## src/rtl/alu_sched_pkg.sv

```systemverilog
// Purpose: shared opcode encodings, legality check and width defaults for the ALU scheduler.
// Latency: n/a (declarations only).
// Backpressure: n/a.
package alu_sched_pkg;

  localparam int DATA_W_DEF = 16;
  localparam int OP_W_DEF   = 3;

  localparam logic [2:0] OP_AND = 3'b000;
  localparam logic [2:0] OP_OR  = 3'b001;
  localparam logic [2:0] OP_ADD = 3'b010;
  localparam logic [2:0] OP_SUB = 3'b110;
  localparam logic [2:0] OP_SLT = 3'b111;

  // Opcodes 011, 100 and 101 have no ALU function behind them.
  function automatic logic op_legal(input logic [2:0] op);
    case (op)
      OP_AND, OP_OR, OP_ADD, OP_SUB, OP_SLT: op_legal = 1'b1;
      default:                               op_legal = 1'b0;
    endcase
  endfunction

endpackage

```

## src/rtl/rr_arb2.sv

```systemverilog
// Purpose: two-way round-robin arbiter with a one-hot grant and a last-granted pointer.
// Latency: grant is combinational from req; pointer moves on the edge where accept is high.
// Backpressure: pointer holds while accept is low, so a stalled winner keeps its priority.
module rr_arb2 (
  input  logic       clk,
  input  logic       rst_n,
  input  logic [1:0] req,
  input  logic       accept,
  output logic [1:0] grant
);

  logic last;

  // Lone requester wins outright; on contention the one not granted last time wins.
  always_comb begin
    grant = req;
    if (&req) begin
      grant = last ? 2'b01 : 2'b10;
    end
  end

  // Pointer resets to 1 so requester 0 wins the first contention.
  always_ff @(posedge clk or negedge rst_n) begin
    if (!rst_n) begin
      last <= 1'b1;
    end else if (accept) begin
      last <= grant[1];
    end
  end

endmodule

```

## src/rtl/alu_scheduler.sv

```systemverilog
// Purpose: shares one external ALU between two valid/ready requesters through a single issue stage.
// Latency: request handshake at edge T, ALU driven in cycle T+1, response valid after edge T+1.
// Backpressure: a full response slot for the issuing requester stalls the issue stage and drops both req_ready.
module alu_scheduler
  import alu_sched_pkg::*;
#(
  parameter int DATA_W = DATA_W_DEF,
  parameter int OP_W   = OP_W_DEF
) (
  input  logic              clk,
  input  logic              rst_n,
  input  logic              req_valid_0,
  output logic              req_ready_0,
  input  logic [OP_W-1:0]   req_op_0,
  input  logic [DATA_W-1:0] req_x_0,
  input  logic [DATA_W-1:0] req_y_0,
  input  logic              req_valid_1,
  output logic              req_ready_1,
  input  logic [OP_W-1:0]   req_op_1,
  input  logic [DATA_W-1:0] req_x_1,
  input  logic [DATA_W-1:0] req_y_1,
  output logic              rsp_valid_0,
  input  logic              rsp_ready_0,
  output logic [DATA_W-1:0] rsp_data_0,
  output logic              rsp_zero_0,
  output logic              rsp_err_0,
  output logic              rsp_valid_1,
  input  logic              rsp_ready_1,
  output logic [DATA_W-1:0] rsp_data_1,
  output logic              rsp_zero_1,
  output logic              rsp_err_1,
  output logic [OP_W-1:0]   alu_opcod,
  output logic [DATA_W-1:0] alu_x,
  output logic [DATA_W-1:0] alu_y,
  input  logic [DATA_W-1:0] alu_out,
  input  logic              alu_zero
);

  logic [1:0] req_vld;
  logic [1:0] rsp_rdy;
  logic [1:0] grant;
  logic       accept;
  logic       can_accept;
  logic       adv;

  logic              iss_valid;
  logic              iss_id;
  logic [OP_W-1:0]   iss_op;
  logic [DATA_W-1:0] iss_x;
  logic [DATA_W-1:0] iss_y;
  logic              iss_legal;

  logic [DATA_W-1:0] cap_data;
  logic              cap_zero;
  logic              cap_err;

  logic [1:0]             rsp_vld;
  logic [1:0][DATA_W-1:0] rsp_dat;
  logic [1:0]             rsp_zf;
  logic [1:0]             rsp_ef;

  assign req_vld = {req_valid_1, req_valid_0};
  assign rsp_rdy = {rsp_ready_1, rsp_ready_0};

  // The issue slot drains when its target response register is empty or being read this cycle.
  assign adv        = iss_valid & (~rsp_vld[iss_id] | rsp_rdy[iss_id]);
  assign can_accept = ~iss_valid | adv;
  assign accept     = can_accept & (|req_vld);

  assign req_ready_0 = can_accept & grant[0];
  assign req_ready_1 = can_accept & grant[1];

  rr_arb2 u_arb (
    .clk    (clk),
    .rst_n  (rst_n),
    .req    (req_vld),
    .accept (accept),
    .grant  (grant)
  );

  // Issue register: load the granted request, otherwise empty out when the result is captured.
  always_ff @(posedge clk or negedge rst_n) begin
    if (!rst_n) begin
      iss_valid <= 1'b0;
      iss_id    <= 1'b0;
      iss_op    <= '0;
      iss_x     <= '0;
      iss_y     <= '0;
    end else if (accept) begin
      iss_valid <= 1'b1;
      iss_id    <= grant[1];
      iss_op    <= grant[1] ? req_op_1 : req_op_0;
      iss_x     <= grant[1] ? req_x_1  : req_x_0;
      iss_y     <= grant[1] ? req_y_1  : req_y_0;
    end else if (adv) begin
      iss_valid <= 1'b0;
    end
  end

  assign iss_legal = op_legal(iss_op);

  // Idle or illegal slots present a quiet AND of zeros to the ALU.
  assign alu_opcod = (iss_valid & iss_legal) ? iss_op : '0;
  assign alu_x     = (iss_valid & iss_legal) ? iss_x  : '0;
  assign alu_y     = (iss_valid & iss_legal) ? iss_y  : '0;

  // Zero flag is meaningful only for SUB (compare); illegal ops return zero data with err set.
  assign cap_data = iss_legal ? alu_out : '0;
  assign cap_zero = iss_legal & (iss_op == OP_SUB) & alu_zero;
  assign cap_err  = ~iss_legal;

  for (genvar k = 0; k < 2; k++) begin : g_rsp
    localparam logic KID = 1'(k);

    // Response register k: a capture wins over a simultaneous read-out clear.
    always_ff @(posedge clk or negedge rst_n) begin
      if (!rst_n) begin
        rsp_vld[k] <= 1'b0;
        rsp_dat[k] <= '0;
        rsp_zf[k]  <= 1'b0;
        rsp_ef[k]  <= 1'b0;
      end else if (adv && (iss_id == KID)) begin
        rsp_vld[k] <= 1'b1;
        rsp_dat[k] <= cap_data;
        rsp_zf[k]  <= cap_zero;
        rsp_ef[k]  <= cap_err;
      end else if (rsp_rdy[k]) begin
        rsp_vld[k] <= 1'b0;
      end
    end
  end

  assign rsp_valid_0 = rsp_vld[0];
  assign rsp_data_0  = rsp_dat[0];
  assign rsp_zero_0  = rsp_zf[0];
  assign rsp_err_0   = rsp_ef[0];
  assign rsp_valid_1 = rsp_vld[1];
  assign rsp_data_1  = rsp_dat[1];
  assign rsp_zero_1  = rsp_zf[1];
  assign rsp_err_1   = rsp_ef[1];

endmodule

```

## config.mk

```make
export PLATFORM = ihp-sg13g2
export DESIGN_NAME = alu_scheduler
export DESIGN_NICKNAME = d
export VERILOG_FILES = /design/src/rtl/alu_sched_pkg.sv /design/src/rtl/rr_arb2.sv /design/src/rtl/alu_scheduler.sv
export SDC_FILE = /design/constraint.sdc
export NUM_CORES = 1
export LEC_CHECK = 0
export BUFFER_PORTS_ARGS = -buffer_cell sg13g2_buf_2
export CAP_MARGIN = 20
export CORE_MARGIN = 24
export CORE_UTILIZATION = 53
export CTS_CLUSTER_SIZE = 6
export DETAILED_ROUTE_END_ITERATION = 8
export HOLD_SLACK_MARGIN = 0.06
export PLACE_DENSITY = 0.87
export SETUP_SLACK_MARGIN = 0.3
export SYNTH_ARGS = -nofsm -noshare
export SYNTH_HDL_FRONTEND = slang
export SYNTH_SLANG_ARGS = --single-unit
```

## constraint.sdc

```tcl
create_clock -name clk -period 2.6 [get_ports clk]
set_input_delay 0.26 -clock clk [delete_from_list [all_inputs] [get_ports clk]]
set_output_delay 0.26 -clock clk [all_outputs]
set_load 0.005 [all_outputs]
```

==> results.yml, run 1 <==
outcome:
  status: "finished, violations left"
  violations: "fanout limit"
setup_path:
  critPathKind: "reg2out"
  critPathArrivalTime_ns: 1.59
  end_kind: "output pin"
  worst_r2r_startpoint: "u_arb.last$_DFFE_PN1P_"
  critPathRequiredTime_ns: 2.34
  rr_worst_depth: 5
  crit_path_max_fanout: 8
  ff2ff_setup_slack_ns: 1.14
  startpoint_type: "flop"
  reg2reg_to: "iss_y[5]$_DFFE_PN0P_"
clock_tree:
  htreeDepth: 4
  numCtsBuffers: 17
  root_buffer: "buf_4"
  tritoncts: "done"
  path_clk_slew_ns: 0.03
  cts_hold_buf: 0
  cts_sinks: 76
  insertion_delay_ns: 0.34
  cts_buffer_depth: 2
  post_cts_resized: 0
  cts_setup_buffers: 0
timing:
  setup_tns_ns: 0
  hold_viol_final: 0
  tightest_slew_ns: 0.5113
  whs_ns: 0.1255
  drv_fanout: 1
  rsz0062_at_grt: "false"
  drv_slew: 0
  setup_viol_count_final: 0
  fin_crit_ns: 1.846
  clock-skew-final_ns: 0.002616
  max_freq_mhz: 541.7
  slew_headroom_pct: 79.61
  finalCritPeriodShare_pct: 71.00
detailed_routing:
  post_drt_wl_per_cell_um: 31.86
  route.detailed.drc: 0
  route.metal4.wl_um: 114
  drtPass1Iterations: 4
  metal3RoutedLength_um: 7839
  vias: 2703
  drt_iter0_drc: 107
  routed_via_density: 5.573
  wl_metal2_um: 7497
  routed_wirelength_um: 15450
  ant_nets: 0
synthesis:
  synth.most_common_cell: "mux2_1"
  synth_cell_types: 24
  synth_seq_area_share_pct: 55.85
  syn_avg_cell_area_um2: 23.81
  synthTopCellsByArea: "dfrbpq_1, mux2_1, and2_1, buf_16, mux2_2"
  synth_common_cells: "mux2_1, dfrbpq_1, and2_1"
  synth_top_area_share_pct: 55.85
  synth_seq_cells: 76
  synth_nets: 373
  synth_ff_type: "dfrbpq_1"
  synthCells: 280
  yosys_warnings: 1
  synth_area_um2: 6666
  yosys.area.top_type: "dfrbpq_1"
global_routing:
  grtUsageTotal_pct: 8.173
  grt_pass1_vias: 3078
  grt_max_degree: 17
  antenna_found_initial: 0
  grt_pass1_wl_um: 22980
  overflow: 0
pwr:
  power.density_nw_per_um2: 568.1
  totalPowerFinal_mw: 4.861
  p_seq_share_pct: 51.0
  p_sw_share_pct: 23.39
  leakage_nw: 303.6
  p_int_mw: 3.724
  p_clk_share_pct: 15.7
  pwr-share-comb_pct: 33.3
  peakVddDrop_mv: 4.666
  p_sw_mw: 1.137
die:
  io_pins: 168
  rows: 29
  tap_cells: 0
  start_util_pct: 54.37
  dieArea_um2: 25650
  core_area_um2: 12260
  die_h_um: 160.2
  die_x_um: 160.2
layout:
  layout.nets: 576
  antenna_cells: 0
  final_cells: 485
  area_growth_pct: 28.36
  drive_above_1_share_pct: 40.21
  finalInstanceArea_um2: 8557
placed_design:
  numPlacedInstances: 464
  placed_cell_area_um2: 8143
  dp_hpwl_um: 13000
  gp_congestion: 0.5878
  numPortBuffers: 167
run:
  cap_violations: 0
worst_hold_path:
  hold_class: "in2async"
==> kinds of logic after synthesis <==
| logic type | Yosys count | share of synthesized area [%] |
|---|---|---|
| mux | 104 | 28.47 |
| simple gates | 71 | 9.771 |
| compound gates | 8 | 1.278 |
| buf+inv | 21 | 4.627 |
| flops | 76 | 55.85 |
==> critical path, cell delays in order, from the launching register on <==
cell and delay [ns]:
dfrbpq_1 0.21, nor2b_1 0.09, a21oi_2 0.15, and2_1 0.23, buf_1 0.15, buf_1 0.18, and2_1 0.14, buf_2 0.09
==> metal layers <==
metal | GRT usage, % | share of wire (%)
Metal4 | 0.2098 | 0.74
Metal3 | 14.66 | 51
Metal5 | 0 | 0
Metal2 | 18.16 | 49
==> cell type report <==
class	instances	area, um2
flip-flops and latches	76	3723
fillers	538	3703
multi-input cells	183	2635
repair buffers	201	1764
clock inverters	4	21.77
inverters	4	21.77
clock buffers	17	391.9
==> how the worst max path moves through the flow <==
stage	from	to	slack [ns]	cells past startpoint
after CTS	iss_op[2]$_DFFE_PN0P_	alu_y[13]	0.72	7
after global routing	iss_op[2]$_DFFE_PN0P_	alu_y[12]	0.59	7
after floorplan	req_valid_0	iss_op[2]$_DFFE_PN0P_	1.54	6
after global placement	req_valid_0	iss_y[5]$_DFFE_PN0P_	1.01	7
after detailed placement	req_valid_0	iss_y[5]$_DFFE_PN0P_	0.96	7
final	iss_op[2]$_DFFE_PN0P_	alu_x[8]	0.75	7
==> sequential cells by signal, summed over array words and instances (netlist names) <==
| register | flops |
|---|---|
| rsp_err_0 | 1 |
| rsp_zero_0 | 1 |
| iss_id | 1 |
| rsp_data_1 | 16 |
| iss_valid | 1 |
| rsp_zero_1 | 1 |
| rsp_valid_1 | 1 |
| u_arb.last | 1 |
| rsp_err_1 | 1 |
| rsp_valid_0 | 1 |
| iss_y | 16 |
| iss_op | 3 |
| iss_x | 16 |
| rsp_data_0 | 16 |
==> power groups by stage <==
stage	Combinational [mW]	Sequential (mW)	Clock, mW
after floorplan	1.03	2.44	0
after global placement	1.60	2.48	0
after detailed placement	1.64	2.50	0
after CTS	1.64	2.49	0.777
after global routing	1.77	2.53	0.823
final	1.62	2.48	0.763
==> through the flow <==
stage	worst slack [ns]	util, %
6_report	0.7540	69.79
5_1_grt	0.5911	69.79
4_1_cts	0.7169	69.79
3_5_place_dp	0.9610	66.42
3_3_place_gp	1.009	66.42
2_1_floorplan	1.537	-
==> cells in the final DEF, fill, tap and decap left out, drive strengths merged <==
cell    synthesis  final
a21o            1      1
a21oi           3      3
a22oi           2      2
and2           52     52
and3            1      1
and4            1      1
buf            17    218
dfrbpq         76     76
inv             4      8
mux2          104    104
nand2           2      2
nand2b          1      1
nand3           1      1
nor2            4      4
nor2b           8      8
o21ai           2      2
or2             1      1
Note: power is estimated with default switching activity, not from simulation.
==> run 2: changes to the inputs <==
- CORE_UTILIZATION: 53 -> 49
- PLACE_DENSITY: 0.87 -> 0.81
- clock period: 2.6 -> 1.9 ns (I/O delays scaled with it)
==> run 2 against run 1 <==
The flow still finishes with violations (fanout limit). Hold slack worse by 0.054 ns. Clock power up 36%. Sequential share of layout area down 0.68 points. Largest power group unchanged. Setup slack worse by 0.30 ns. Core utilization down 3.8 points. Clock skew up 0.0018 ns.
==> results.yml, run 2 (same netlist as run 1, synthesis figures left out) <==
outcome:
  status: "finished, violations left"
  violations: "fanout limit"
die:
  tap_cells: 0
  start_util_pct: 50.61
  rows: 30
  die_x_um: 164.6
  dieArea_um2: 27100
  io_pins: 168
  core_area_um2: 13170
  die_h_um: 164.6
timing:
  max_freq_mhz: 689.5
  hold_viol_final: 0
  drv_slew: 0
  rsz0062_at_grt: "false"
  finalCritPeriodShare_pct: 76.33
  fin_crit_ns: 1.450
  setup_viol_count_final: 0
  clock-skew-final_ns: 0.004425
  slew_headroom_pct: 82.88
  drv_fanout: 1
  tightest_slew_ns: 0.4294
  setup_tns_ns: 0
global_routing:
  grtUsagemetal4_pct: 0.08466
  grtUsageTotal_pct: 7.646
  grt_pass1_vias: 3094
  overflow: 0
  antenna_found_initial: 0
  grt_pass1_wl_um: 22190
  grt_use_metal2_pct: 16.95
  use_metal3_pct: 13.85
  grt-busiest-layer: "Metal2"
  grt_max_degree: 17
layout:
  seqCellArea_um2: 3725
  most-common-layout-cells: "buf_2, mux2_1, dfrbpq_1, and2_1, buf_1"
  fillers: 616
  final_util_pct: 66.02
  area_growth_pct: 30.46
  layout.nets: 588
  multi_input_area_um2: 2636
  layout_commonest_cell: "buf_2"
  drive_above_1_share_pct: 41.25
  final_cells: 497
  antenna_cells: 0
setup_path:
  critPathRequiredTime_ns: 1.71
  crit_family: "simple AND/OR/NAND/NOR gates"
  crit_path_max_fanout: 8
  crit_top_cell: "buf_4"
  worst_r2r_startpoint: "iss_valid$_DFFE_PN0P_"
  startpoint_type: "flop"
  critPathBufInv: 3
  critPathKind: "reg2out"
  reg2reg_to: "iss_y[3]$_DFFE_PN0P_"
  slowest_stage: "dfrbpq_1"
  end_kind: "output pin"
  ff2ff_setup_slack_ns: 0.49
  crit_chain: "nor2b_1, a21oi_2, and2_2, buf_4, buf_4, and2_1, buf_2"
  max_stage_delay_ns: 0.19
  rr_worst_depth: 7
  critPathArrivalTime_ns: 1.26
placed_design:
  dp_hpwl_um: 12770
  numPortBuffers: 167
  numPlacedInstances: 470
  gp_congestion: 0.5904
worst_hold_path:
  hold_class: "in2reg"
  hold-path-endpoint: "iss_valid$_DFFE_PN0P_"
  hold_depth: 3
  hold_start: "req_valid_1"
pwr:
  power.density_nw_per_um2: 771.5
  peakVddDrop_mv: 7.461
  leakage_nw: 351.5
detailed_routing:
  drtPass1Iterations: 4
  vias: 2709
  drt_iter0_drc: 109
  routed_via_density: 5.451
  wl_metal2_um: 7426
  metal3RoutedLength_um: 7812
  ant_nets: 0
  post_drt_wl_per_cell_um: 31.03
  routed_wirelength_um: 15420
  route.metal4.wl_um: 176
  route.detailed.drc: 0
run:
  cap_violations: 0
clock_tree:
  insertion_delay_ns: 0.33
  numCtsBuffers: 17
  path_clk_slew_ns: 0.03
  htreeDepth: 4
  cts_sinks: 76
  cts_buffer_depth: 2
  tritoncts: "done"
  root_buffer: "buf_4"
-- run 2: cell count changes in the layout (fill, tap and decap cells not counted), sizes merged --
cell / delta
dlygate4sd3: +1
buf: +11
-- run 2: power by group --
group | total (mW) | switching (mW) | internal, mW
Clock | 1.04 | 0.398 | 0.639
Combinational | 2.28 | 0.904 | 1.38
Sequential | 3.39 | 0.250 | 3.14
-- run 2: worst max path at each step --
| stage | start | to | slack, ns | depth (start not counted) |
|---|---|---|---|---|
| floorplan | iss_valid$_DFFE_PN0P_ | iss_op[2]$_DFFE_PN0P_ | 0.90 | 6 |
| global placement | rsp_ready_1 | iss_y[11]$_DFFE_PN0P_ | 0.43 | 7 |
| detailed placement | rsp_ready_1 | iss_y[13]$_DFFE_PN0P_ | 0.33 | 7 |
| global route | iss_op[2]$_DFFE_PN0P_ | alu_y[11] | 0.31 | 7 |
| CTS | iss_valid$_DFFE_PN0P_ | iss_y[10]$_DFFE_PN0P_ | 0.33 | 6 |
| finish | iss_op[0]$_DFFE_PN0P_ | alu_y[9] | 0.45 | 7 |
-- run 2: final cells by class --
| class | instances | share of cell area (%) |
|---|---|---|
| repair buffers | 213 | 21.84 |
| flip-flops and latches | 76 | 42.83 |
| clock inverters | 4 | 0.2504 |
| clock buffers | 17 | 4.507 |
| inverters | 4 | 0.2504 |
| multi-input cells | 183 | 30.32 |
-- run 2: worst reg2reg max path, stage by stage (launching register included) --
cell,delay [ns]
dfrbpq_1,0.22
nor2b_2,0.14
a22oi_1,0.16
o21ai_1,0.10
buf_2,0.15
buf_1,0.09
buf_1,0.20
mux2_2,0.23
-- run 2: timing repair --
action	in CTS	in global routing
gates resized for setup	2	4
hold endpoints to repair	1	0
setup buffers	1	4
setup endpoints to repair	19	23
hold buffers	1	0
-- run 2: stage by stage --
stage	total power [mW]	hold slack, ns	instance area, um2	setup slack (ns)
floorplan	4.754	0.2870	6666	0.9044
global placement	5.618	0.2920	8210	0.4278
detailed placement	5.682	0.2921	8210	0.3301
CTS	6.754	0.06028	8651	0.3292
global route	7.080	0.06239	8696	0.3132
finish	6.709	0.07173	8696	0.4496
-- run 2: routing by layer --
layer / part of all wire [%] / up-vias
Metal5: 0.026 / -
Metal4: 1.1 / 2
Metal3: 51 / 24
Metal2: 48 / 1229
Metal1: - / 1454
==> run 3: changes to the inputs <==
- ABC_AREA: default -> 1
- CORE_UTILIZATION: 49 -> 50
- PLACE_DENSITY: 0.81 -> 0.82
- clock period: 1.9 -> 1.4 ns (I/O delays scaled with it)
==> run 3 against run 2 <==
The run still ends with fanout limit unresolved. Clock power rose by 37%. Setup slack worse by 0.30 ns. First-iteration DRC count rose to 2.5 times the previous value. Clock skew increased by 0.0027 ns. Sequential cell count unchanged. Via count is 52% higher. Non-clock buffer count grew 90. Clock-buffer cell count unchanged. Cell area grew 23%. Global-route usage up 1.4 points. Largest power group unchanged. Cell count rose by 59%.
==> results.yml, run 3 <==
pwr:
  peakVddDrop_mv: 36.66
  p_sw_mw: 2.770
  p_int_mw: 7.336
  p_seq_share_pct: 44.7
  totalPowerFinal_mw: 10.11
  pwr-share-comb_pct: 41.3
  p_sw_share_pct: 27.41
  power.density_nw_per_um2: 945.3
  leakage_nw: 274.0
  p_clk_share_pct: 14.0
outcome:
  status: "finished, violations left"
  violations: "fanout limit"
worst_hold_path:
  hold_class: "in2reg"
  hold_depth: 5
  hold_start: "req_x_0[0]"
  hold-path-endpoint: "iss_x[0]$_DFFE_PN0P_"
synthesis:
  synth_seq_cells: 76
  synth_ff_type: "dfrbpq_1"
  synth.most_common_cell: "nand2_1"
  yosys.area.top_type: "dfrbpq_1"
  synthCells: 494
  synthTopCellsByArea: "dfrbpq_1, nand2_1, nor2b_1, o21ai_1, inv_1"
  syn_avg_cell_area_um2: 14.30
  synth_common_cells: "nand2_1, dfrbpq_1, inv_1"
  yosys_warnings: 1
  synth_top_area_share_pct: 52.70
  synth_seq_area_share_pct: 52.70
  synth_cell_types: 19
  synth_area_um2: 7065
  synth_nets: 587
detailed_routing:
  routed_via_density: 5.205
  drt_iter0_drc: 277
  vias: 4112
  ant_nets: 0
  drtPass1Iterations: 4
  routed_wirelength_um: 19840
  route.detailed.drc: 0
  post_drt_wl_per_cell_um: 25.11
layout:
  layout.nets: 881
  area_growth_pct: 51.31
  finalInstanceArea_um2: 10690
  layout_commonest_cell: "buf_2"
  drive_above_1_share_pct: 38.35
  most-common-layout-cells: "buf_2, nand2_1, dfrbpq_1, buf_1, inv_1"
  antenna_cells: 0
clock_tree:
  numCtsBuffers: 17
  htreeDepth: 4
  tritoncts: "done"
  insertion_delay_ns: 0.33
  cts_sinks: 76
  path_clk_slew_ns: 0.03
  root_buffer: "buf_4"
  cts_buffer_depth: 2
placed_design:
  dp_hpwl_um: 14420
  gp_congestion: 0.5818
  numPortBuffers: 167
  placed_cell_area_um2: 8843
global_routing:
  antenna_found_initial: 0
  grtUsagemetal4_pct: 0
  grt_pass1_vias: 4221
  overflow: 0
  grtUsageTotal_pct: 9.037
  grt_pass1_wl_um: 28940
  use_metal3_pct: 14.53
  grt_use_metal2_pct: 22.48
  grt-busiest-layer: "Metal2"
  grt_max_degree: 17
setup_path:
  critPathBufInv: 3
  rr_worst_depth: 13
  worst_r2r_startpoint: "iss_op[1]$_DFFE_PN0P_"
  crit_top_cell: "nand2_2"
  crit_path_max_fanout: 7
  startpoint_type: "flop"
  crit_family: "simple AND/OR/NAND/NOR gates"
  reg2reg_to: "rsp_data_1[10]$_DFFE_PN0P_"
  end_kind: "output pin"
  ff2ff_setup_slack_ns: 0.18
  critPathKind: "reg2out"
  critPathArrivalTime_ns: 1.11
  max_stage_delay_ns: 0.20
  slowest_stage: "dfrbpq_2"
  crit_chain: "nand2_2, nand2b_1, nand2_2, nand2_2, buf_8, buf_1, nor2b_2, buf_2"
  critPathRequiredTime_ns: 1.26
die:
  start_util_pct: 52.55
  io_pins: 168
  rows: 30
  die_h_um: 166.9
  dieArea_um2: 27850
  die_x_um: 166.9
  core_area_um2: 13440
  tap_cells: 0
timing:
  setup_viol_count_final: 0
  hold_viol_final: 0
  drv_fanout: 1
  fin_crit_ns: 1.247
  drv_slew: 0
  setup_tns_ns: 0
  clock-skew-final_ns: 0.007174
  whs_ns: 0.07423
  slew_headroom_pct: 89.01
  finalCritPeriodShare_pct: 89.07
  max_freq_mhz: 801.9
  rsz0062_at_grt: "true"
  tightest_slew_ns: 0.2757
run:
  cap_violations: 0
-- run 3: repair_timing --
item	CTS	global route
gates resized for setup	54	73
setup buffers	32	16
endpoints found under the setup margin	88	106
pin swaps	5	20
hold buffers	26	2
endpoints found under the hold margin	29	2
-- run 3: area by class of cell --
class                      instances  area, um2
clock buffer                      17      391.9
clock inverter                     4      21.77
fill                             527       2754
inverter                          55      303.0
multi-input combinational        335       3065
sequential                        76       3734
timing repair buffer             303       3175
-- run 3: routing by layer --
layer	share of wire, %	vias up	routed length, um
Metal4	3.1	0	611
Metal1	-	2178	-
Metal3	44	105	8762
Metal2	53	1829	10460
Metal5	0	-	0
-- run 3: tightest hold or removal path, stage by stage --
cell,delay (ns)
buf_2,0.06
nand2_1,0.03
o21ai_1,0.05
nand2_1,0.04
nand2_1,0.04
-- run 3: cells by family after synthesis --
kind of cell,Yosys count,share of synthesized area [%]
AO/OA/AOI/OAI,55,7.087
buffers and inverters,83,7.396
flip-flops,76,52.70
multiplexers,12,3.082
AND/OR/NAND/NOR,268,29.74
-- run 3: power groups by stage --
stage / sequential [mW] / combinational [mW] / clock [mW]
detailed placement: 4.51 / 2.89 / 0
CTS: 4.49 / 3.51 / 1.44
global placement: 4.49 / 2.81 / 0
finish: 4.52 / 4.17 / 1.42
floorplan: 4.43 / 1.53 / 0
global route: 4.58 / 4.53 / 1.53
-- run 3: worst max-delay path by stage --
stage	startpoint	to	slack [ns]	depth (start not counted)
global placement	iss_op[1]$_DFFE_PN0P_	alu_x[14]	0.22	7
floorplan	iss_valid$_DFFE_PN0P_	rsp_data_0[3]$_DFFE_PN0P_	0.36	4
detailed placement	iss_op[1]$_DFFE_PN0P_	alu_x[10]	0.21	7
CTS	iss_op[0]$_DFFE_PN0P_	alu_x[11]	0.17	8
global route	iss_op[1]$_DFFE_PN0P_	alu_opcod[1]	0.09	7
finish	iss_op[1]$_DFFE_PN0P_	alu_opcod[0]	0.15	8
-- run 3: per-stage QoR --
stage	setup WS, ns	util, %	instances
6_report	0.1530	79.51	790
5_1_grt	0.08943	79.51	790
4_1_cts	0.1681	75.70	772
3_5_place_dp	0.2087	65.78	693
3_3_place_gp	0.2158	65.78	693
2_1_floorplan	0.3647	-	494
